===== src/rtl/hydrophone_pkg.sv =====
// Shared types and constants for the hydrophone front end and the TDOA stage.
// Holds the channel geometry, the timestamp type and the capture state encoding.
package hydrophone_pkg;

  localparam int NUM_CH   = 4;
  localparam int SAMPLE_W = 12;
  localparam int TS_W     = 8;

  // Metres per second; the TDOA stage converts tick differences to range with it.
  localparam int SPEED_OF_SOUND_WATER = 1500;

  typedef logic [TS_W-1:0]     ts_t;
  typedef logic [SAMPLE_W-1:0] sample_t;

  localparam ts_t TS_NONE = '1;

  typedef enum logic [2:0] {
    IDLE,
    ARMED,
    LISTEN,
    REPORT,
    HOLDOFF
  } cap_state_e;

endpackage


===== src/rtl/hydrophone_arrival_capture_if.sv =====
// Arrival-vector handshake between the capture block (master) and the TDOA stage (slave).
interface hydrophone_arrival_capture_if;
  import hydrophone_pkg::*;

  logic                   out_valid;
  logic                   out_ready;
  logic [NUM_CH*TS_W-1:0] arrival_ts;
  logic [NUM_CH-1:0]      detect_mask;
  logic                   timeout;

  modport master (
    output out_valid, arrival_ts, detect_mask, timeout,
    input  out_ready
  );

  modport slave (
    input  out_valid, arrival_ts, detect_mask, timeout,
    output out_ready
  );

endinterface


===== src/rtl/hydrophone_channel_detect.sv =====
// One hydrophone channel: threshold compare, first-crossing flag and arrival timestamp.
// The top FSM decides when a tick may capture and when the channel is cleared.
module hydrophone_channel_detect
  import hydrophone_pkg::*;
(
  input  logic    clk,
  input  logic    rst,
  input  logic    clear,
  input  logic    enable,
  input  sample_t threshold,
  input  sample_t sample,
  input  ts_t     ts_in,
  output logic    hit,
  output logic    latched,
  output ts_t     ts
);

  // Only the first crossing after a clear counts; later ones are echoes.
  assign hit = enable && !latched && (sample >= threshold);

  // NOTE: sequential state uses <= so every register samples pre-edge values.
  always_ff @(posedge clk or posedge rst) begin
    if (rst) begin
      latched <= 1'b0;
      ts      <= TS_NONE;
    end else if (clear) begin
      latched <= 1'b0;
      ts      <= TS_NONE;
    end else if (hit) begin
      latched <= 1'b1;
      ts      <= ts_in;
    end
  end

endmodule


===== src/rtl/hydrophone_arrival_capture.sv =====
// Captures per-channel first-arrival times relative to the earliest crossing and
// reports one vector per ping over valid/ready, then holds off before re-arming.
module hydrophone_arrival_capture
  import hydrophone_pkg::*;
#(
  parameter int WINDOW_SAMPLES = 200,
  parameter int HOLDOFF_CYCLES = 1000
) (
  input  logic                       clk,
  input  logic                       rst,
  input  logic                       arm,
  input  sample_t                    threshold,
  input  logic                       sample_valid,
  input  logic [NUM_CH*SAMPLE_W-1:0] sample_in,
  output logic                       busy,
  hydrophone_arrival_capture_if.master rpt
);

  localparam int            HO_W      = $clog2(HOLDOFF_CYCLES + 1);
  localparam ts_t           WINDOW_TS = ts_t'(WINDOW_SAMPLES);
  localparam logic [HO_W-1:0] HO_LAST = HO_W'(HOLDOFF_CYCLES - 1);

  cap_state_e      state_q, state_d;
  sample_t         thr_q;
  ts_t             tick_cnt, tick_next, ts_in;
  logic [HO_W-1:0] ho_cnt;
  logic            timeout_q;
  logic            clear, enable, any_hit, all_done, ho_done;
  logic [NUM_CH-1:0] hit, latched;
  ts_t             ts_arr [NUM_CH];

  for (genvar c = 0; c < NUM_CH; c++) begin : g_ch
    hydrophone_channel_detect u_det (
      .clk       (clk),
      .rst       (rst),
      .clear     (clear),
      .enable    (enable),
      .threshold (thr_q),
      .sample    (sample_in[c*SAMPLE_W +: SAMPLE_W]),
      .ts_in     (ts_in),
      .hit       (hit[c]),
      .latched   (latched[c]),
      .ts        (ts_arr[c])
    );
    assign rpt.arrival_ts[c*TS_W +: TS_W] = ts_arr[c];
  end

  // Saturating so a late crossing can never wrap onto a small timestamp.
  assign tick_next = (tick_cnt == WINDOW_TS) ? tick_cnt : tick_cnt + ts_t'(1);
  assign any_hit   = |hit;
  assign all_done  = &(latched | hit);
  assign ho_done   = (ho_cnt == HO_LAST);

  always_ff @(posedge clk or posedge rst) begin
    if (rst) state_q <= IDLE;
    else     state_q <= state_d;
  end

  // NOTE: every always_comb output gets a default first so no latch is inferred.
  always_comb begin
    state_d = state_q;
    clear   = 1'b0;
    enable  = 1'b0;
    ts_in   = '0;
    unique case (state_q)
      IDLE: begin
        if (arm) begin
          clear   = 1'b1;
          state_d = ARMED;
        end
      end
      ARMED: begin
        enable = sample_valid;
        if (any_hit) state_d = all_done ? REPORT : LISTEN;
      end
      LISTEN: begin
        enable = sample_valid;
        ts_in  = tick_next;
        if (sample_valid && (all_done || tick_next == WINDOW_TS)) state_d = REPORT;
      end
      REPORT: begin
        if (rpt.out_ready) state_d = HOLDOFF;
      end
      HOLDOFF: begin
        if (ho_done) begin
          clear   = 1'b1;
          state_d = ARMED;
        end
      end
      default: state_d = IDLE;
    endcase
  end

  always_ff @(posedge clk or posedge rst) begin
    if (rst) begin
      thr_q     <= '0;
      tick_cnt  <= '0;
      ho_cnt    <= '0;
      timeout_q <= 1'b0;
    end else begin
      if (state_q == IDLE && arm) thr_q <= threshold;

      if (state_q == ARMED)                       tick_cnt <= '0;
      else if (state_q == LISTEN && sample_valid) tick_cnt <= tick_next;

      if (state_q == HOLDOFF) ho_cnt <= ho_cnt + HO_W'(1);
      else                    ho_cnt <= '0;

      if (clear)                                           timeout_q <= 1'b0;
      else if (state_q != REPORT && state_d == REPORT)     timeout_q <= !all_done;
    end
  end

  assign rpt.out_valid   = (state_q == REPORT);
  assign rpt.detect_mask = latched;
  assign rpt.timeout     = timeout_q;
  assign busy            = (state_q != IDLE);

endmodule


===== src/flat_wrapper.sv =====
// flat-port wrapper written by rule: the top's interface ports become plain ports
module hydrophone_arrival_capture_flat import hydrophone_pkg::*;
#(
  parameter int WINDOW_SAMPLES = 200,
  parameter int HOLDOFF_CYCLES = 1000
)
  (clk, rst, arm, threshold, sample_valid, sample_in, busy, rpt_out_valid, rpt_arrival_ts, rpt_detect_mask, rpt_timeout, rpt_out_ready);
  hydrophone_arrival_capture_if rpt_i ();
  input  logic clk;
  input  logic rst;
  input  logic arm;
  input  sample_t threshold;
  input  logic sample_valid;
  input  logic [NUM_CH*SAMPLE_W-1:0] sample_in;
  output logic busy;
  output wire logic [$bits(rpt_i.out_valid)-1:0] rpt_out_valid;
  output wire logic [$bits(rpt_i.arrival_ts)-1:0] rpt_arrival_ts;
  output wire logic [$bits(rpt_i.detect_mask)-1:0] rpt_detect_mask;
  output wire logic [$bits(rpt_i.timeout)-1:0] rpt_timeout;
  input wire logic [$bits(rpt_i.out_ready)-1:0] rpt_out_ready;
  assign rpt_out_valid = rpt_i.out_valid;
  assign rpt_arrival_ts = rpt_i.arrival_ts;
  assign rpt_detect_mask = rpt_i.detect_mask;
  assign rpt_timeout = rpt_i.timeout;
  assign rpt_i.out_ready = rpt_out_ready;
  hydrophone_arrival_capture #(.WINDOW_SAMPLES(WINDOW_SAMPLES), .HOLDOFF_CYCLES(HOLDOFF_CYCLES)) u_core (.clk(clk), .rst(rst), .arm(arm), .threshold(threshold), .sample_valid(sample_valid), .sample_in(sample_in), .busy(busy), .rpt(rpt_i));
endmodule

===== config.mk =====
export PLATFORM = asap7
export DESIGN_NAME = hydrophone_arrival_capture_flat
export DESIGN_NICKNAME = d
export VERILOG_FILES = /design/src/rtl/hydrophone_pkg.sv /design/src/rtl/hydrophone_arrival_capture_if.sv /design/src/rtl/hydrophone_channel_detect.sv /design/src/rtl/hydrophone_arrival_capture.sv /design/src/flat_wrapper.sv
export SDC_FILE = /design/constraint.sdc
export NUM_CORES = 1
export LEC_CHECK = 0
export ABC_AREA = 1
export CAP_MARGIN = 10
export CORE_ASPECT_RATIO = 0.75
export CORE_MARGIN = 1
export CORE_UTILIZATION = 30
export CORNER = WC
export DETAILED_ROUTE_END_ITERATION = 7
export DONT_BUFFER_PORTS = 1
export GPL_TIMING_DRIVEN = 0
export RECOVER_POWER = 25
export REMOVE_ABC_BUFFERS = 1
export SLEW_MARGIN = 15
export SYNTH_ARGS = -nofsm -noshare
export SYNTH_HDL_FRONTEND = slang
export SYNTH_HIERARCHICAL = 1
export SYNTH_MINIMUM_KEEP_SIZE = 0
export SYNTH_SLANG_ARGS = --single-unit

===== constraint.sdc =====
# times in ps, capacitances in fF
create_clock -name clk -period 730 [get_ports clk]
set_input_delay 146 -clock clk [delete_from_list [all_inputs] [get_ports clk]]
set_output_delay 146 -clock clk [all_outputs]
set_load 2 [all_outputs]

===== asap7_excerpts/config.mk =====
# Some lines of asap7/config.mk
# A value set with ?= is a default, which the design's own settings replace.
export DONT_USE_CELLS          = *x1p*_ASAP7* *xp*_ASAP7*
export DONT_USE_CELLS          += SDF* ICG*
export MIN_ROUTING_LAYER       ?= M2
export MIN_CLK_ROUTING_LAYER   ?= M4
export MAX_ROUTING_LAYER       ?= M7

===== asap7_excerpts/tech.lef =====
# Some lines of asap7/lef/asap7_tech_1x_201209.lef
LAYER M1
  TYPE ROUTING ;
  DIRECTION VERTICAL ;
  PITCH 0.036 ;
  WIDTH 0.018 ;
END M1
LAYER M2
  TYPE ROUTING ;
  DIRECTION HORIZONTAL ;
  WIDTH 0.018 ;
  PITCH 0.045 0.036 ;
END M2
LAYER M3
  TYPE ROUTING ;
  DIRECTION VERTICAL ;
  PITCH 0.036 ;
  WIDTH 0.018 ;
END M3
LAYER M4
  TYPE ROUTING ;
  DIRECTION HORIZONTAL ;
  PITCH 0.048 ;
  WIDTH 0.024 ;
END M4
LAYER M5
  TYPE ROUTING ;
  DIRECTION VERTICAL ;
  PITCH 0.048 ;
  WIDTH 0.024 ;
END M5
LAYER M6
  TYPE ROUTING ;
  DIRECTION HORIZONTAL ;
  PITCH 0.064 ;
  WIDTH 0.032 ;
END M6
LAYER M7
  TYPE ROUTING ;
  DIRECTION VERTICAL ;
  PITCH 0.064 ;
  WIDTH 0.032 ;
  TYPE ROUTING ;
  DIRECTION VERTICAL ;
END M7
# Some lines of asap7/lef/asap7sc7p5t_28_R_1x_220121a.lef
SITE asap7sc7p5t
  CLASS CORE ;
  SIZE 0.054 BY 0.270 ;
END asap7sc7p5t

===== asap7_excerpts/setRC.tcl =====
# Some lines of asap7/setRC.tcl
# kohm/um and fF/um, for estimates until the routed wires are extracted.
set_layer_rc -layer M2 -resistance 4.62311E-02 -capacitance 1.84542E-01
set_layer_rc -layer M3 -resistance 3.63251E-02 -capacitance 1.53955E-01
set_layer_rc -layer M4 -resistance 2.03083E-02 -capacitance 1.89434E-01
set_layer_rc -layer M5 -resistance 1.93005E-02 -capacitance 1.71593E-01
set_layer_rc -layer M6 -resistance 1.18619E-02 -capacitance 1.76146E-01
set_layer_rc -layer M7 -resistance 1.25311E-02 -capacitance 1.47030E-01
set_wire_rc -signal -resistance 3.23151E-02 -capacitance 1.73323E-01
set_wire_rc -clock -resistance 5.13971E-02 -capacitance 1.44549E-01

===== asap7_excerpts/cells.lib =====
/* An excerpt, not the whole library; the values are those that the flow read. It holds, for a
   selection of cell families, the type with the most instances after synthesis (run 1). It also
   covers part of the worst setup path after synthesis (run 1). Delay tables are given for some arcs
   of that path, cut to the rows and columns near its slews and loads. The other tables are samples,
   cut to their first index points. Units and nominal conditions, the same in each file, are given
   once. Everything else is left out. */
/* asap7/lib/NLDM/asap7sc7p5t_INVBUF_RVT_SS_nldm_220122.lib.gz */
library (asap7sc7p5t_INVBUF_RVT_SS_nldm_211120) {
  delay_model : table_lookup;
  capacitive_load_unit (1,ff);
  leakage_power_unit : "1pW";
  time_unit : "1ps";
  voltage_unit : "1V";
  nom_temperature : 100;
  nom_voltage : 0.63;
  operating_conditions (PVT_0P63V_100C) {
    process : 1;
    temperature : 100;
    voltage : 0.63;
  }
  cell (INVx1_ASAP7_75t_R) {
    area : 0.04374;
    leakage_power () {
      value : 707.158;
    }
    pin (Y) {
      direction : output;
      function : "!A";
    }
    pin (A) {
      direction : input;
      capacitance : 0.578766;
      rise_capacitance : 0.578766;
      fall_capacitance : 0.578112;
    }
  }
}
/* asap7/lib/NLDM/asap7sc7p5t_OA_RVT_SS_nldm_211120.lib.gz */
library (asap7sc7p5t_OA_RVT_SS_nldm_211120) {
  lu_table_template (delay_template_7x7_x1) {
    variable_1 : input_net_transition;
    variable_2 : total_output_net_capacitance;
  }
  cell (OAI21x1_ASAP7_75t_R) {
    area : 0.11664;
    pin (Y) {
      direction : output;
      function : "(!A1 * !A2) + (!B)";
      timing () {
        related_pin : "A1";
        timing_sense : negative_unate;
        timing_type : combinational;
        cell_rise (delay_template_7x7_x1) {
          index_1 ("20, 40, 80");
          index_2 ("5.76, 11.52");
          values ( \
            "51.8059, 88.3018", \
            "58.0573, 94.6198", \
            "71.398, 107.616" \
          );
        }
      }
    }
    pin (A1) {
      direction : input;
      capacitance : 1.02824;
      rise_capacitance : 1.02824;
      fall_capacitance : 1.01848;
    }
    pin (A2) {
      direction : input;
      capacitance : 0.874367;
      rise_capacitance : 0.874367;
      fall_capacitance : 0.872499;
    }
    pin (B) {
      direction : input;
      capacitance : 1.16756;
      rise_capacitance : 1.16664;
      fall_capacitance : 1.16756;
    }
  }
}
/* asap7/lib/NLDM/asap7sc7p5t_SIMPLE_RVT_SS_nldm_211120.lib.gz */
library (asap7sc7p5t_SIMPLE_RVT_SS_nldm_211120) {
  lu_table_template (delay_template_7x7_x1) {
    variable_1 : input_net_transition;
    variable_2 : total_output_net_capacitance;
  }
  power_lut_template (power_template_7x7_x1) {
    variable_1 : input_transition_time;
    variable_2 : total_output_net_capacitance;
  }
  cell (AND2x4_ASAP7_75t_R) {
    area : 0.1458;
    pin (Y) {
      direction : output;
      function : "(A * B)";
      timing () {
        related_pin : "B";
        timing_sense : positive_unate;
        timing_type : combinational;
        cell_fall (delay_template_7x7_x1) {
          index_1 ("20, 40, 80");
          index_2 ("2.88, 5.76");
          values ( \
            "32.4194, 37.0414", \
            "39.4953, 43.9945", \
            "50.3322, 55.2363" \
          );
        }
      }
    }
    pin (A) {
      direction : input;
      capacitance : 0.952813;
      rise_capacitance : 0.952813;
      fall_capacitance : 0.933266;
    }
    pin (B) {
      direction : input;
      capacitance : 0.914873;
      rise_capacitance : 0.914334;
      fall_capacitance : 0.914873;
    }
  }
  cell (NAND2x1_ASAP7_75t_R) {
    area : 0.08748;
    leakage_power () {
      value : 1019.9;
    }
    pin (Y) {
      direction : output;
      function : "(!A) + (!B)";
      timing () {
        related_pin : "B";
        timing_sense : negative_unate;
        timing_type : combinational;
        cell_rise (delay_template_7x7_x1) {
          index_1 ("20, 40, 80");
          index_2 ("0.72, 1.44");
          values ( \
            "17.548, 22.3197", \
            "23.1055, 29.3877", \
            "30.7731, 39.3122" \
          );
        }
      }
    }
    pin (A) {
      direction : input;
      capacitance : 0.924899;
      rise_capacitance : 0.924899;
      fall_capacitance : 0.89242;
    }
    pin (B) {
      direction : input;
      capacitance : 0.924444;
      rise_capacitance : 0.924352;
      fall_capacitance : 0.924444;
    }
  }
  cell (NOR2x1_ASAP7_75t_R) {
    area : 0.08748;
    leakage_power () {
      value : 1352.53;
    }
    pin (Y) {
      direction : output;
      function : "(!A * !B)";
      timing () {
        related_pin : "A";
        timing_sense : negative_unate;
        timing_type : combinational;
        cell_fall (delay_template_7x7_x1) {
          index_1 ("10, 20, 40");
          index_2 ("0.72, 1.44");
          values ( \
            "13.7228, 17.4208", \
            "17.4058, 21.118", \
            "23.6587, 28.3449" \
          );
        }
      }
      internal_power () {
        related_pin : "B";
        rise_power (power_template_7x7_x1) {
          index_1 ("5, 10, 20");
          index_2 ("0.72, 1.44, 2.88");
          values ( \
            "0.179063, 0.181669, 0.1831", \
            "0.174262, 0.177388, 0.180003", \
            "0.170389, 0.172932, 0.176836" \
          );
        }
      }
    }
    pin (A) {
      direction : input;
      capacitance : 0.940205;
      rise_capacitance : 0.913092;
      fall_capacitance : 0.940205;
    }
    pin (B) {
      direction : input;
      capacitance : 0.955654;
      rise_capacitance : 0.955654;
      fall_capacitance : 0.953931;
    }
  }
}

## Use of the excerpt's cells after synthesis (run 1)

Instances and area:

| cell type | count | total area (um^2) |
|---|---|---|
| INVx1 | 181 | 7.917 |
| NOR2x1 | 109 | 9.535 |
| NAND2x1 | 108 | 9.448 |
| OAI21x1 | 72 | 8.398 |
| AND2x4 | 2 | 0.292 |
| types not in the excerpt (27) | 357 | 63.292 |
| all cells | 829 | 98.882 |

## Cell delays on the worst setup path before layout (run 1)

OpenSTA, ideal clock, no wires.

- Kind: register to register
- Launch clock arrival: 0.0 ps

Arcs:

| cell type | arc | edges | slew at the input (ps) | load capacitance (fF) | cell delay (ps) |
|---|---|---|---|---|---|
| DFFASRHQNx1 | CLK->QN | rise->fall | 0.0 | 1.47 | 88.1 |
| INVx1 | A->Y | fall->rise | 45.2 | 18.33 | 137.3 |
| INVx1 | A->Y | rise->fall | 262.5 | 1.88 | 60.1 |
| NAND2x1 | B->Y | fall->rise | 71.2 | 1.02 | 32.4 |
| AOI21x1 | A1->Y | rise->fall | 36.7 | 1.03 | 22.0 |
| AOI21x1 | A1->Y | fall->rise | 23.7 | 1.17 | 21.8 |
| OAI21x1 | B->Y | rise->fall | 30.0 | 1.02 | 20.4 |
| OAI21x1 | A1->Y | fall->rise | 21.8 | 9.69 | 77.3 |
| INVx4 | A->Y | rise->fall | 145.9 | 2.35 | 27.8 |
| OAI22x1 | B1->Y | fall->rise | 33.2 | 0.91 | 25.7 |
| NOR2x1 | A->Y | rise->fall | 38.2 | 1.40 | 27.4 |
| NAND2x1 | A->Y | fall->rise | 27.2 | 0.92 | 24.2 |
| NAND2x1 | B->Y | rise->fall | 28.9 | 0.95 | 16.8 |
| NOR2x1 | B->Y | fall->rise | 18.3 | 1.17 | 18.9 |
| OAI21x1 | B->Y | rise->fall | 29.9 | 2.32 | 26.7 |
| AND2x4 | B->Y | fall->fall | 32.3 | 1.81 | 35.1 |
| NOR2x2 | A->Y | fall->rise | 12.5 | 0.53 | 13.1 |

- Arrival time: 675.2 ps
- Data required time: 694.6 ps
- Path slack: 19.3 ps

==> summary.md, run 1 <==
| Metric | Value |
|---|---|
| Share of the clock period used by the worst path | 0.933 |
| Final ANT Viol Nets | 0 |
| Remaining Overflow, GRT | 0 |
| Clock network fraction of design power | 0.095 |
| Die Y-Extent | 17.7 um |
| Fill count | about 1600 |
| Ys Warns | 37 |
| Clock transition time at the flip-flop clock pins of the worst setup and hold paths | 36 ps |
| Setup crit start kind | flop |
| Primary flip-flop cell chosen by synthesis mapping | DFFASRHQNx1_ASAP7_75t_R |
| Multi-input logic area | 62.2 sq um |
| Combined global-route utilization of all metal layers | 0.0629 |
| Sequential fraction of design power | 0.217 |
| Comb power frac | 0.687 |
| Deepest clock path buffer count | 2 |
| Nets@finish | between 900 and 1000 |
| DR iter-0 viols | 110 |
| Total power of the final layout | approximately 0.67 mW |
| Inserted Clock Buffers | 9 |
| Area taken by flip-flops and latches | 26.5 sq um |
| Largest net degree at the start of global routing | 26 |
| Total via count in the routed design | 6512 |
| Initial Utilization | 0.307 |
| Floorplan die area | 407 sq um |
| Register bit count reported by yosys | 70 |
| Clock latency reported for the late side of the worst-skew pair | ~93 ps |
| Worst-path fanout max | 7 |
| Reported leakage power | 996 nW |
| Max Clock Skew | 6.62 ps |
| Number of port buffers | 0 |
| TritonCTS clock tree | done |
| Number of instances in the synthesized netlist | between 800 and 900 |
| Final estimated routing congestion in global placement | 0.567 |
| Vias in the first global route | 6055 |
| Result of the run | finished, final reports clean |
| Post-Syn Area | 98.9 sq um |
| Unique cell type count in the Yosys netlist | 32 |
| Peak supply drop | 0.00176 V |
| Ports placed on the boundary | 104 |
| Share of layout cells above drive strength 1 | 0.179 |
| Global-route wire length before repair | 3230 um |
| Crit path time final | 681 ps |
| RSZ-0062 raised after global routing | false |
| Crit path arrival time | approximately 740 ps |
| Register area share after synthesis | 0.268 |
| Path type of the worst setup path | flop to flop |
| Finish-stage setup viols | 0 |
| Total power density per cell area | 6220 nW/um^2 |
| Worst slack on hold paths | 52.4 ps |
| Hold WC Path Type | primary input to async pin |
| Area Growth Syn to Fin | 8.70% |
| Root Driver | BUFx4_ASAP7_75t_R |
| Switch share | 0.505 |
| HPWL after detailed placement | 1770 um |
| Maximum clock frequency | approximately 1500 MHz |
| TritonCTS Sinks | 70 |
| Fin. Hold Viols | 0 |
| Category of the worst setup path capture point | flop |
| Rows | 57 |
| Mean Syn Cell Area | 0.119 sq um |
| Placed cell areas | about 110 sq um |
| DRC violation count after routing | 0 |
| Pins Over Slew Limit | 0 |
| Max cap viols | 0 |
| Sum of routed wire length over all layers | 2080 um |
| Total inserted antenna cells | 0 |
| DRT Pass-1 Iters | 4 |
| Switch Pwr | 0.337 mW |
| Worst EP required | 793 ps |
| Core Region | between 300 and 400 sq um |
| Routed wire length per instance | between 2 and 2.5 um |
| Remaining max-slew budget at the tightest pin | 0.303 |
| Slew at the pin closest to its max-slew limit | approximately 220 ps |
| Internal cell power | 0.330 mW |
| Via-per-instance ratio | between 6 and 7 |
| Max H-tree Level | 3 |
| Die Wd | around 23 um |
| Share of async-settable or async-resettable flops after synthesis | 1.00 |
| Post-layout instance area | between 100 and 150 sq um |
flip-flops by register name, summed over array words and instances (netlist names):
register	count
u_core/tick_cnt	8
u_core/thr_q	12
u_core/state_q	3
u_core/g_ch.u_det/latched	4
u_core/ho_cnt	10
u_core/rpt.timeout	1
u_core/g_ch.u_det/ts	32
kinds of logic after synthesis:
| kind of cell | share of synthesized area |
|---|---|
| AO/OA/AOI/OAI | 0.218 |
| XOR/XNOR | 0.117 |
| buffers and inverters | 0.100 |
| flip-flops | 0.268 |
| other | 0.00221 |
| AND/OR/NAND/NOR | 0.294 |
synthesized netlist by cell type (5+ instances only):
| master | number | area share |
|---|---|---|
| AOI21x1_ASAP7_75t_R | 56 | 0.066 |
| INVx1_ASAP7_75t_R | 181 | 0.080 |
| OAI22x1_ASAP7_75t_R | 11 | 0.016 |
| OA21x2_ASAP7_75t_R | 20 | 0.021 |
| DFFASRHQNx1_ASAP7_75t_R | 70 | 0.27 |
| BUFx2_ASAP7_75t_R | 15 | 0.011 |
| NAND3x1_ASAP7_75t_R | 5 | 0.0081 |
| NAND2x1_ASAP7_75t_R | 108 | 0.096 |
| XOR2x2_ASAP7_75t_R | 33 | 0.054 |
| AO32x1_ASAP7_75t_R | 6 | 0.0071 |
| OAI21x1_ASAP7_75t_R | 72 | 0.085 |
| NAND2x2_ASAP7_75t_R | 24 | 0.035 |
| AOI22x1_ASAP7_75t_R | 12 | 0.018 |
| INVx2_ASAP7_75t_R | 6 | 0.0035 |
| AND2x2_ASAP7_75t_R | 14 | 0.012 |
| NOR2x1_ASAP7_75t_R | 109 | 0.096 |
| XNOR2x1_ASAP7_75t_R | 32 | 0.057 |
| NOR2x2_ASAP7_75t_R | 16 | 0.024 |
| AND3x1_ASAP7_75t_R | 11 | 0.0097 |
| TIEHIx1_ASAP7_75t_R | 5 | 0.0022 |
per-stage QoR:
| step | instances | setup TNS (ps) | util | worst slack, ps |
|---|---|---|---|---|
| global route | 1023 | 0 | 0.334 | 13.4 |
| finish | 1023 | 0 | 0.334 | 49.2 |
| CTS | 1023 | 0 | 0.335 | 35.2 |
| global placement | 992 | -163 | 0.323 | -106 |
| detailed placement | 1002 | -45.9 | 0.328 | -44.0 |
| floorplan | 878 | 0 | - | 9.25 |
final cells by class:
| type | instances | area share |
|---|---|---|
| multi-input cells | 546 | 0.579 |
| flip-flops and latches | 70 | 0.247 |
| inverters | 192 | 0.0819 |
| well taps | 114 | 0.0309 |
| tie cells | 70 | 0.0285 |
| repair buffers | 15 | 0.0165 |
| clock buffers | 14 | 0.0151 |
| clock inverters | 2 | 0.00149 |
power groups by stage:
stage / registers (mW) / clock network [mW] / logic, mW
6_report: 0.145 / 0.0637 / 0.459
2_1_floorplan: 0.146 / 0 / 0.408
3_3_place_gp: 0.148 / 0 / 0.459
5_1_grt: 0.147 / 0.0676 / 0.489
4_1_cts: 0.145 / 0.0650 / 0.467
3_5_place_dp: 0.148 / 0 / 0.466
cell usage in the layout, fill, tap and decap left out, types with 3 or more instances in the layout:
master / n
AND2x2_ASAP7_75t_R: 14
AND3x1_ASAP7_75t_R: 11
AO21x1_ASAP7_75t_R: 3
AO32x1_ASAP7_75t_R: 6
AOI21x1_ASAP7_75t_R: 56
AOI22x1_ASAP7_75t_R: 12
BUFx2_ASAP7_75t_R: 8
BUFx4_ASAP7_75t_R: 9
BUFx4f_ASAP7_75t_R: 4
BUFx6f_ASAP7_75t_R: 3
DFFASRHQNx1_ASAP7_75t_R: 70
INVx1_ASAP7_75t_R: 173
INVx2_ASAP7_75t_R: 14
INVx4_ASAP7_75t_R: 5
NAND2x1_ASAP7_75t_R: 108
NAND2x2_ASAP7_75t_R: 24
NAND3x1_ASAP7_75t_R: 5
NOR2x1_ASAP7_75t_R: 109
NOR2x2_ASAP7_75t_R: 16
OA21x2_ASAP7_75t_R: 20
OAI21x1_ASAP7_75t_R: 72
OAI22x1_ASAP7_75t_R: 11
TIEHIx1_ASAP7_75t_R: 70
XNOR2x1_ASAP7_75t_R: 32
XOR2x1_ASAP7_75t_R: 4
XOR2x2_ASAP7_75t_R: 33
path summary, 6_finish.rpt:
path	slack, ps	start	endpoint	cells past startpoint
setup / recovery	49	u_core/thr_q[4]	u_core/rpt.timeout	19
hold / removal	52	rst	u_core/tick_cnt[6]	1
setup reg to reg	49	u_core/thr_q[4]	u_core/rpt.timeout	19
hold reg to reg	96	u_core/tick_cnt[7]	u_core/tick_cnt[7]	1
max in group asynchronous	488	rst	u_core/thr_q[3]	3
min in group clk	54	sample_valid	u_core/tick_cnt[6]	1
per-layer routing:
layer / global-route usage / up-vias / wire (um) / share of wire
M2: 0.149 / 3585 / 858 / 0.41
M6: 0 / 0 / 0 / 0
M5: 0.0138 / 0 / 70 / 0.034
M7: 0 / - / 0 / 0
M4: 0.0389 / 73 / 265 / 0.13
M3: 0.110 / 310 / 888 / 0.43
M1: - / 2544 / - / -
critical path, cell delays in order, from the launching register on:
cell and delay [ps]:
DFFASRHQNx1_ASAP7_75t_R 106, INVx1_ASAP7_75t_R 59, BUFx4f_ASAP7_75t_R 55, BUFx4f_ASAP7_75t_R 41
XNOR2x1_ASAP7_75t_R 36, NAND2x1_ASAP7_75t_R 22, NOR2x2_ASAP7_75t_R 21, NAND2x2_ASAP7_75t_R 14
NOR2x1_ASAP7_75t_R 18, OAI21x1_ASAP7_75t_R 28, INVx4_ASAP7_75t_R 20, NOR2x1_ASAP7_75t_R 20
NAND2x1_ASAP7_75t_R 31, NOR2x1_ASAP7_75t_R 27, AOI21x1_ASAP7_75t_R 25, NAND2x1_ASAP7_75t_R 18
NOR2x1_ASAP7_75t_R 19, OAI21x1_ASAP7_75t_R 31, AND2x4_ASAP7_75t_R 37, NOR2x2_ASAP7_75t_R 14
what timing repair did:
item,4_1_cts,5_1_grt
pin swaps,1,0
setup endpoints to repair,2,1
setup buffers,5,0
hold endpoints to repair,0,0
gates cloned,0,0
resized for setup,3,1
hold buffers,0,0
Power figures use the tool's default switching activity.
==> run 2, diff against run 1 <==
--- a/config.mk
+++ b/config.mk
@@ -5,18 +5,18 @@
 export SDC_FILE = /design/constraint.sdc
 export NUM_CORES = 1
 export LEC_CHECK = 0
-export ABC_AREA = 1
 export CAP_MARGIN = 10
 export CORE_ASPECT_RATIO = 0.75
 export CORE_MARGIN = 1
 export CORE_UTILIZATION = 30
 export CORNER = WC
+export CTS_CLUSTER_DIAMETER = 8
 export DETAILED_ROUTE_END_ITERATION = 7
 export DONT_BUFFER_PORTS = 1
 export GPL_TIMING_DRIVEN = 0
 export RECOVER_POWER = 25
 export REMOVE_ABC_BUFFERS = 1
-export SLEW_MARGIN = 15
+export SLEW_MARGIN = 20
 export SYNTH_ARGS = -nofsm -noshare
 export SYNTH_HDL_FRONTEND = slang
 export SYNTH_HIERARCHICAL = 1
==> summary.md, run 2 <==
| Metric | Value |
|---|---|
| Result of the run | finished, final reports clean (unchanged) |
| Maximum clock frequency | 1410 MHz (was 1470 MHz) |
| Cell chain of the critical path | INVx1 > AND3x2 > OA21x2 > AND2x2 > OA211x2 > AO211x2 > OR4x1 > INVx1 > NOR2x1 > OA21x2 > AO21x1 > AOI221x1 (was INVx1 > BUFx4f > BUFx4f > XNOR2x1 > NAND2x1 > NOR2x2 > NAND2x2 > NOR2x1 > OAI21x1 > INVx4 > NOR2x1 > NAND2x1 > NOR2x1 > AOI21x1 > NAND2x1 > NOR2x1 > OAI21x1 > AND2x4 > NOR2x2) |
| Worst EP required | 791 ps (was 793 ps) |
| Floorplan die area | 306 sq um (was 407 sq um) |
| Final estimated routing congestion in global placement | 0.546 (was 0.567) |
| Reported leakage power | 712 nW (was 996 nW) |
| Die Wd | 19.9 um (was 23.0 um) |
| Sum of routed wire length over all layers | 1560 um (was 2080 um) |
| Number of instances in the synthesized netlist | 546 (was 829) |
| TritonCTS Sinks | 70 (unchanged) |
| Root Driver | BUFx4_ASAP7_75t_R (unchanged) |
| Longest individual stage delay on the worst path | 118 ps (was 106 ps) |
| Largest net degree at the start of global routing | 20 (was 26) |
| Crit path time final | 709 ps (was 681 ps) |
| Post-Syn Area | 71.8 sq um (was 98.9 sq um) |
| Primary flip-flop cell chosen by synthesis mapping | DFFASRHQNx1_ASAP7_75t_R (unchanged) |
| Area fraction in compound gates after synthesis | 0.294 (was 0.218) |
| Rows | 49 (was 57) |
| Max H-tree Level | 3 (unchanged) |
| Most used cells in the layout excluding fill and tap cells | 125 x INVx1_ASAP7_75t_R, 70 x DFFASRHQNx1_ASAP7_75t_R, 70 x TIEHIx1_ASAP7_75t_R (was 173 x INVx1_ASAP7_75t_R, 109 x NOR2x1_ASAP7_75t_R, 108 x NAND2x1_ASAP7_75t_R) |
| Share of synthesized cell area in full adder, half adder and majority cells | 0.0146 (was 0) |
| Total via count in the routed design | 4954 (was 6512) |
| Area Growth Syn to Fin | 6.83% (was 8.70%) |
| Routed wire length per instance | 2.19 um (was 2.04 um) |
| Finish-stage setup viols | 0 (unchanged) |
| Max Clock Skew | 6.73 ps (was 6.62 ps) |
| Share of the synthesized netlist area taken by xor and xnor gates | 0.0555 (was 0.117) |
| Total inserted antenna cells | 0 (unchanged) |
| Total power density per cell area | 6390 nW/um^2 (was 6220 nW/um^2) |
| Die Y-Extent | 15.4 um (was 17.7 um) |
| Remaining max-slew budget at the tightest pin | 0.341 (was 0.303) |
| Main combinational cell family by area after synthesis | compound AO/OA/AOI/OAI gates (was simple AND/OR/NAND/NOR gates) |
| Via-per-instance ratio | 6.95 (was 6.37) |
| Global-route wire length before repair | 2360 um (was 3230 um) |
| Hold WC Path Type | primary input to async pin (unchanged) |
| RSZ-0062 raised after global routing | false (unchanged) |
| Main area contributors after synthesis | DFFASRHQNx1_ASAP7_75t_R 37%, INVx1_ASAP7_75t_R 7.6%, OAI21x1_ASAP7_75t_R 6.5% (was DFFASRHQNx1_ASAP7_75t_R 27%, NOR2x1_ASAP7_75t_R 9.6%, NAND2x1_ASAP7_75t_R 9.6%) |
| Clock latency reported for the late side of the worst-skew pair | 94 ps (was 93 ps) |
| Most flop-heavy register | u_core/g_ch.u_det/ts (unchanged) |
| Ports placed on the boundary | 104 (unchanged) |
| Share of async-settable or async-resettable flops after synthesis | 1.00 (unchanged) |
| Deepest clock path buffer count | 2 (unchanged) |
| Area leader, netlist | DFFASRHQNx1_ASAP7_75t_R (unchanged) |
| Final ANT Viol Nets | 0 (unchanged) |
| Max cap viols | 0 (unchanged) |
| Category of the worst setup path capture point | flop (unchanged) |
| Worst slack on hold paths | 29.4 ps (was 52.4 ps) |
| Clock transition time at the flip-flop clock pins of the worst setup and hold paths | 38 ps (was 36 ps) |
| Cell type of the slowest stage on the worst timing path | DFFASRHQNx1_ASAP7_75t_R (unchanged) |
| Core Region | 236 sq um (was 322 sq um) |
| DRT Pass-1 Iters | 4 (unchanged) |
| Post-layout instance area | 76.7 sq um (was 107 sq um) |
| Pins Over Slew Limit | 0 (unchanged) |
| Register bit count reported by yosys | 70 (unchanged) |
| Crit path arrival time | 770 ps (was 744 ps) |
| Remaining Overflow, GRT | 0 (unchanged) |
| Simple logic cell fraction of the synthesized area | 0.143 (was 0.294) |
| Number of port buffers | 0 (unchanged) |
| Combined global-route utilization of all metal layers | 0.0619 (was 0.0629) |
| Path type of the worst setup path | flop to flop (unchanged) |
| Share of layout cells above drive strength 1 | 0.276 (was 0.179) |
| Initial Utilization | 0.304 (was 0.307) |
| Area share of the largest cell type after synthesis | 0.370 (was 0.268) |
| DRC violation count after routing | 0 (unchanged) |
| Mean Syn Cell Area | 0.131 sq um (was 0.119 sq um) |
| Synth top cells by count | 125 x INVx1_ASAP7_75t_R, 70 x DFFASRHQNx1_ASAP7_75t_R, 40 x OAI21x1_ASAP7_75t_R, 33 x OA21x2_ASAP7_75t_R, 32 x AO21x2_ASAP7_75t_R (was 181 x INVx1_ASAP7_75t_R, 109 x NOR2x1_ASAP7_75t_R, 108 x NAND2x1_ASAP7_75t_R, 72 x OAI21x1_ASAP7_75t_R, 70 x DFFASRHQNx1_ASAP7_75t_R) |
| Largest registers | u_core/g_ch.u_det/ts x32, u_core/thr_q x12, u_core/ho_cnt x10 (unchanged) |
| DR iter-0 viols | 131 (was 110) |
| Largest register FFs | 32 (unchanged) |
| Nets@finish | 675 (was 969) |
| HPWL after detailed placement | 1250 um (was 1770 um) |
| TritonCTS clock tree | done (unchanged) |
| Fin. Hold Viols | 0 (unchanged) |
| Unique cell type count in the Yosys netlist | 40 (was 32) |
| Cell with the most instances after synthesis | INVx1_ASAP7_75t_R (unchanged) |
| Placed cell areas | 75.0 sq um (was 105 sq um) |
| Peak supply drop | 0.00145 V (was 0.00176 V) |
| Setup crit start kind | flop (unchanged) |
| Share of the clock period used by the worst path | 0.971 (was 0.933) |
| Worst-path fanout max | 19 (was 7) |
| Inserted Clock Buffers | 9 (unchanged) |
| Ys Warns | 37 (unchanged) |
| Vias in the first global route | 4371 (was 6055) |
| Slew at the pin closest to its max-slew limit | 211 ps (was 223 ps) |
| Most common cell after layout, fill and taps aside | INVx1_ASAP7_75t_R (unchanged) |
| Register area share after synthesis | 0.370 (was 0.268) |
-- run 2: cell types whose count changed in the layout (fill, tap and decap cells not counted), moves of 23 or more --
cell	change
AOI21x1_ASAP7_75t_R	-54
OAI21x1_ASAP7_75t_R	-32
AO21x2_ASAP7_75t_R	+32
NOR2x1_ASAP7_75t_R	-103
INVx1_ASAP7_75t_R	-48
XNOR2x1_ASAP7_75t_R	-27
AO21x1_ASAP7_75t_R	+27
NAND2x2_ASAP7_75t_R	-23
XOR2x2_ASAP7_75t_R	-27
NAND2x1_ASAP7_75t_R	-89
-- run 2: cells by family after synthesis --
logic type	count (synthesis)
buf+inv	147
compound gates	182
xor+xnor	24
simple gates	110
other cells	5
fa+ha+maj	8
flops	70
-- run 2: timing repair --
action / 4_1_cts / 5_1_grt
endpoints found under the setup margin: 2 / 1
pin swaps: 3 / 0
hold buffers: 0 / 0
hold endpoints to repair: 0 / 0
gates resized for setup: 1 / 0
setup buffers: 2 / 2
-- run 2: worst max-delay path, delay by kind of cell (launching register included) --
kind            cells  cell delay [ps]
flops               1              118
compound gates      6              286
simple gates        4              202
buf+inv             2               64
-- run 2: final timing paths --
check,from,endpoint,slack (ps),cells after the start
worst max-delay path,u_core/state_q[1],u_core/rpt.timeout,21,12
worst min-delay path,rst,u_core/tick_cnt[1],29,1
worst max register to register,u_core/state_q[1],u_core/rpt.timeout,21,12
worst min register to register,u_core/rpt.timeout,u_core/rpt.timeout,98,1
max in group asynchronous,rst,u_core/g_ch[3].u_det/ts[0],589,1
min in group clk,rpt_out_ready,u_core/state_q[2],52,1
-- run 2: final cells by class --
class	count	area, sq um
fill	1143	159
multi-input combinational	324	36.4
sequential	70	26.5
inverter	129	5.70
tie	70	3.06
tap	98	2.86
clock buffer	10	1.12
clock inverter	6	0.539
timing repair buffer	6	0.437
-- run 2: metrics by stage --
stage	setup WS [ps]	std cells	power (mW)	util	TNS [ps]
finish	21.1	713	0.490	0.325	0
global route	0.391	713	0.513	0.325	0
CTS	0.00450	711	0.493	0.326	0
detailed placement	-43.2	693	0.432	0.318	-43.2
global placement	-46.4	691	0.431	0.316	-49.8
floorplan	29.8	593	0.399	-	0
-- run 2: per-layer routing --
layer  GRT usage  up-vias  wire (um)
M5        0.0286        0         94
M6             0        0          0
M4        0.0363       88        210
M7             0        -          0
M2         0.148     2734        627
M3        0.0977      275        629
M1             -     1857          -
-- run 2: power by group --
group | leakage, nW | switching [mW] | internal (mW) | total, mW
Clock | 27.9 | 0.0358 | 0.0254 | 0.0612
Sequential | 174 | 0.0246 | 0.133 | 0.157
Combinational | 509 | 0.146 | 0.126 | 0.272
==> run 3, diff against run 2 <==
--- a/config.mk
+++ b/config.mk
@@ -6,14 +6,17 @@
 export NUM_CORES = 1
 export LEC_CHECK = 0
 export CAP_MARGIN = 10
+export CELL_PAD_IN_SITES_DETAIL_PLACEMENT = 0
+export CELL_PAD_IN_SITES_GLOBAL_PLACEMENT = 2
 export CORE_ASPECT_RATIO = 0.75
 export CORE_MARGIN = 1
-export CORE_UTILIZATION = 30
+export CORE_UTILIZATION = 37
 export CORNER = WC
 export CTS_CLUSTER_DIAMETER = 8
 export DETAILED_ROUTE_END_ITERATION = 7
 export DONT_BUFFER_PORTS = 1
 export GPL_TIMING_DRIVEN = 0
+export PLACE_DENSITY_LB_ADDON = 0.1
 export RECOVER_POWER = 25
 export REMOVE_ABC_BUFFERS = 1
 export SLEW_MARGIN = 20
==> summary.md, run 3 (synthesized netlist as in run 2, its figures left out) <==
| Metric | Value |
|---|---|
| Combined global-route utilization of all metal layers | 0.0760 (was 0.0619) |
| Path type of the worst setup path | flop to flop (unchanged) |
| Total via count in the routed design | 4957 (was 4954) |
| Largest registers | u_core/g_ch.u_det/ts x32, u_core/thr_q x12, u_core/ho_cnt x10 (unchanged) |
| Vias in the first global route | 4500 (was 4371) |
| Via-per-instance ratio | 7.04 (was 6.95) |
| Inserted Clock Buffers | 9 (unchanged) |
| Slew at the pin closest to its max-slew limit | 208 ps (was 211 ps) |
| Area Growth Syn to Fin | 6.60% (was 6.83%) |
| Die Y-Extent | 14.1 um (was 15.4 um) |
| Finish-stage setup viols | 0 (unchanged) |
| Cell count after placement | 683 (was 693) |
| Sum of routed wire length over all layers | 1580 um (was 1560 um) |
| Floorplan die area | 254 sq um (was 306 sq um) |
| Largest register FFs | 32 (unchanged) |
| Largest net degree at the start of global routing | 20 (unchanged) |
| Hold WC Path Type | primary input to async pin (unchanged) |
| Reported leakage power | 717 nW (was 712 nW) |
| Deepest clock path buffer count | 2 (unchanged) |
| Most common cell after layout, fill and taps aside | INVx1_ASAP7_75t_R (unchanged) |
| Nets@finish | 676 (was 675) |
| DRC violation count after routing | 0 (unchanged) |
| Number of non-filler instances in the completed layout | 704 (was 713) |
| Share of the clock period used by the worst path | 0.943 (was 0.971) |
| M3 wire len | 654 um (was 629 um) |
| DRT Pass-1 Iters | 4 (unchanged) |
| Core Region | 191 sq um (was 236 sq um) |
| Crit path arrival time | 752 ps (was 770 ps) |
| Total inserted antenna cells | 0 (unchanged) |
| TritonCTS Sinks | 70 (unchanged) |
| Max Clock Skew | 6.74 ps (was 6.73 ps) |
| Total power of the final layout | 0.491 mW (was 0.490 mW) |
| Remaining max-slew budget at the tightest pin | 0.351 (was 0.341) |
| Remaining Overflow, GRT | 0 (unchanged) |
| Setup crit start kind | flop (unchanged) |
| Final core occ | 0.402 (was 0.325) |
| Routed wire length per instance | 2.24 um (was 2.19 um) |
| Global-route wire length before repair | 2400 um (was 2360 um) |
| Fin. Hold Viols | 0 (unchanged) |
| Category of the worst setup path capture point | flop (unchanged) |
| Maximum clock frequency | 1450 MHz (was 1410 MHz) |
| Peak supply drop | 0.00218 V (was 0.00145 V) |
| Most flop-heavy register | u_core/g_ch.u_det/ts (unchanged) |
| TritonCTS clock tree | done (unchanged) |
| Cell type of the slowest stage on the worst timing path | DFFASRHQNx1_ASAP7_75t_R (unchanged) |
| Number of port buffers | 0 (unchanged) |
| Worst EP required | 793 ps (was 791 ps) |
| Max cap viols | 0 (unchanged) |
| Total power density per cell area | 6420 nW/um^2 (was 6390 nW/um^2) |
| Share of layout cells above drive strength 1 | 0.278 (was 0.276) |
| Pins Over Slew Limit | 0 (unchanged) |
| HPWL after detailed placement | 1250 um (about the same) |
| Min setup slack post-route | 41.7 ps (was 21.1 ps) |
| Longest individual stage delay on the worst path | 124 ps (was 118 ps) |
| Total M4 wirelength after detailed routing | 150 um (was 210 um) |
| Root Driver | BUFx4_ASAP7_75t_R (unchanged) |
| Clock latency reported for the late side of the worst-skew pair | 94 ps (about the same) |
| Final estimated routing congestion in global placement | 0.519 (was 0.546) |
| Rows | 44 (was 49) |
| Die Wd | 18.1 um (was 19.9 um) |
| Worst-path fanout max | 6 (was 19) |
| Routed length on M2 | 654 um (was 627 um) |
| Final ANT Viol Nets | 0 (unchanged) |
| Crit path time final | 688 ps (was 709 ps) |
| DR iter-0 viols | 133 (was 131) |
| Initial Utilization | 0.377 (was 0.304) |
| Most used cells in the layout excluding fill and tap cells | 125 x INVx1_ASAP7_75t_R, 70 x DFFASRHQNx1_ASAP7_75t_R, 70 x TIEHIx1_ASAP7_75t_R (unchanged) |
| Hold buffer count at cts | 0 (unchanged) |
| Clock transition time at the flip-flop clock pins of the worst setup and hold paths | 37 ps (was 38 ps) |
| Cell chain of the critical path | INVx1 > AND3x1 > OA21x2 > AND2x2 > OA211x2 > AO211x2 > BUFx3 > OR4x1 > INVx1 > NOR2x1 > OA21x2 > AO21x1 > AOI221x1 (was INVx1 > AND3x2 > OA21x2 > AND2x2 > OA211x2 > AO211x2 > OR4x1 > INVx1 > NOR2x1 > OA21x2 > AO21x1 > AOI221x1) |
| Pre-CTS WS | -42.8 ps (was -43.2 ps) |
| Ports placed on the boundary | 104 (unchanged) |
| Max H-tree Level | 3 (unchanged) |
| Result of the run | finished, final reports clean (unchanged) |
| RSZ-0062 raised after global routing | false (unchanged) |
run 3: cell types whose count changed in the layout (fill, tap and decap cells not counted), sizes merged:
cell  delta
BUF      +2
INV      -1
run 3: what timing repair did:
action                     4_1_cts  5_1_grt
pin swaps                        3        1
hold endpoints to repair         0        0
gates resized for setup          1        0
setup buffers                    4        1
setup endpoints to repair        2        1
run 3: worst max-delay path, delay by kind of cell (launching register included):
family / cells / cell delay [ps]
buf+inv: 3 / 96
flops: 1 / 124
simple gates: 4 / 183
compound gates: 6 / 251
run 3: per-layer routing:
metal | up-vias | GRT usage | share of wire
M1 | 1861 | - | -
M2 | 2744 | 0.183 | 0.41
M3 | 263 | 0.129 | 0.41
M4 | 81 | 0.0317 | 0.095
M5 | 4 | 0.0339 | 0.074
M6 | 4 | 0 | 0
M7 | - | 0 | 0
run 3: stage by stage:
| step | instance area (sq um) | setup TNS, ps | hold WS (ps) |
|---|---|---|---|
| final | 76.5 | 0 | 50.7 |
| after CTS | 76.7 | 0 | 31.3 |
| after detailed placement | 74.6 | -42.8 | 98.2 |
| after floorplan | 71.7 | 0 | 92.0 |
| after global routing | 76.5 | 0 | 43.3 |
| after global placement | 74.3 | -41.2 | 100 |
run 3: worst paths after layout:
path,start,cells past startpoint,slack [ps],endpoint
max,u_core/state_q[0],13,42,u_core/rpt.timeout
min,rst,1,51,u_core/tick_cnt[1]
max reg2reg,u_core/state_q[0],13,42,u_core/rpt.timeout
min reg2reg,u_core/rpt.timeout,1,100,u_core/rpt.timeout
max in group asynchronous,rst,2,549,u_core/tick_cnt[2]
min in group clk,rpt_out_ready,1,51,u_core/state_q[2]
run 3: power breakdown:
part | internal, mW | switching, mW
logic | 0.126 | 0.146
clock network | 0.0264 | 0.0356
registers | 0.133 | 0.0244
run 3: cell type report:
type | count | area, sq um
Clock buffer | 11 | 1.20
Clock inverter | 5 | 0.510
Fill cell | 974 | 114
Inverter | 129 | 5.70
Multi-Input combinational cell | 324 | 36.4
Sequential cell | 70 | 26.5
Tap cell | 88 | 2.57
Tie cell | 70 | 3.06
Timing Repair Buffer | 7 | 0.525
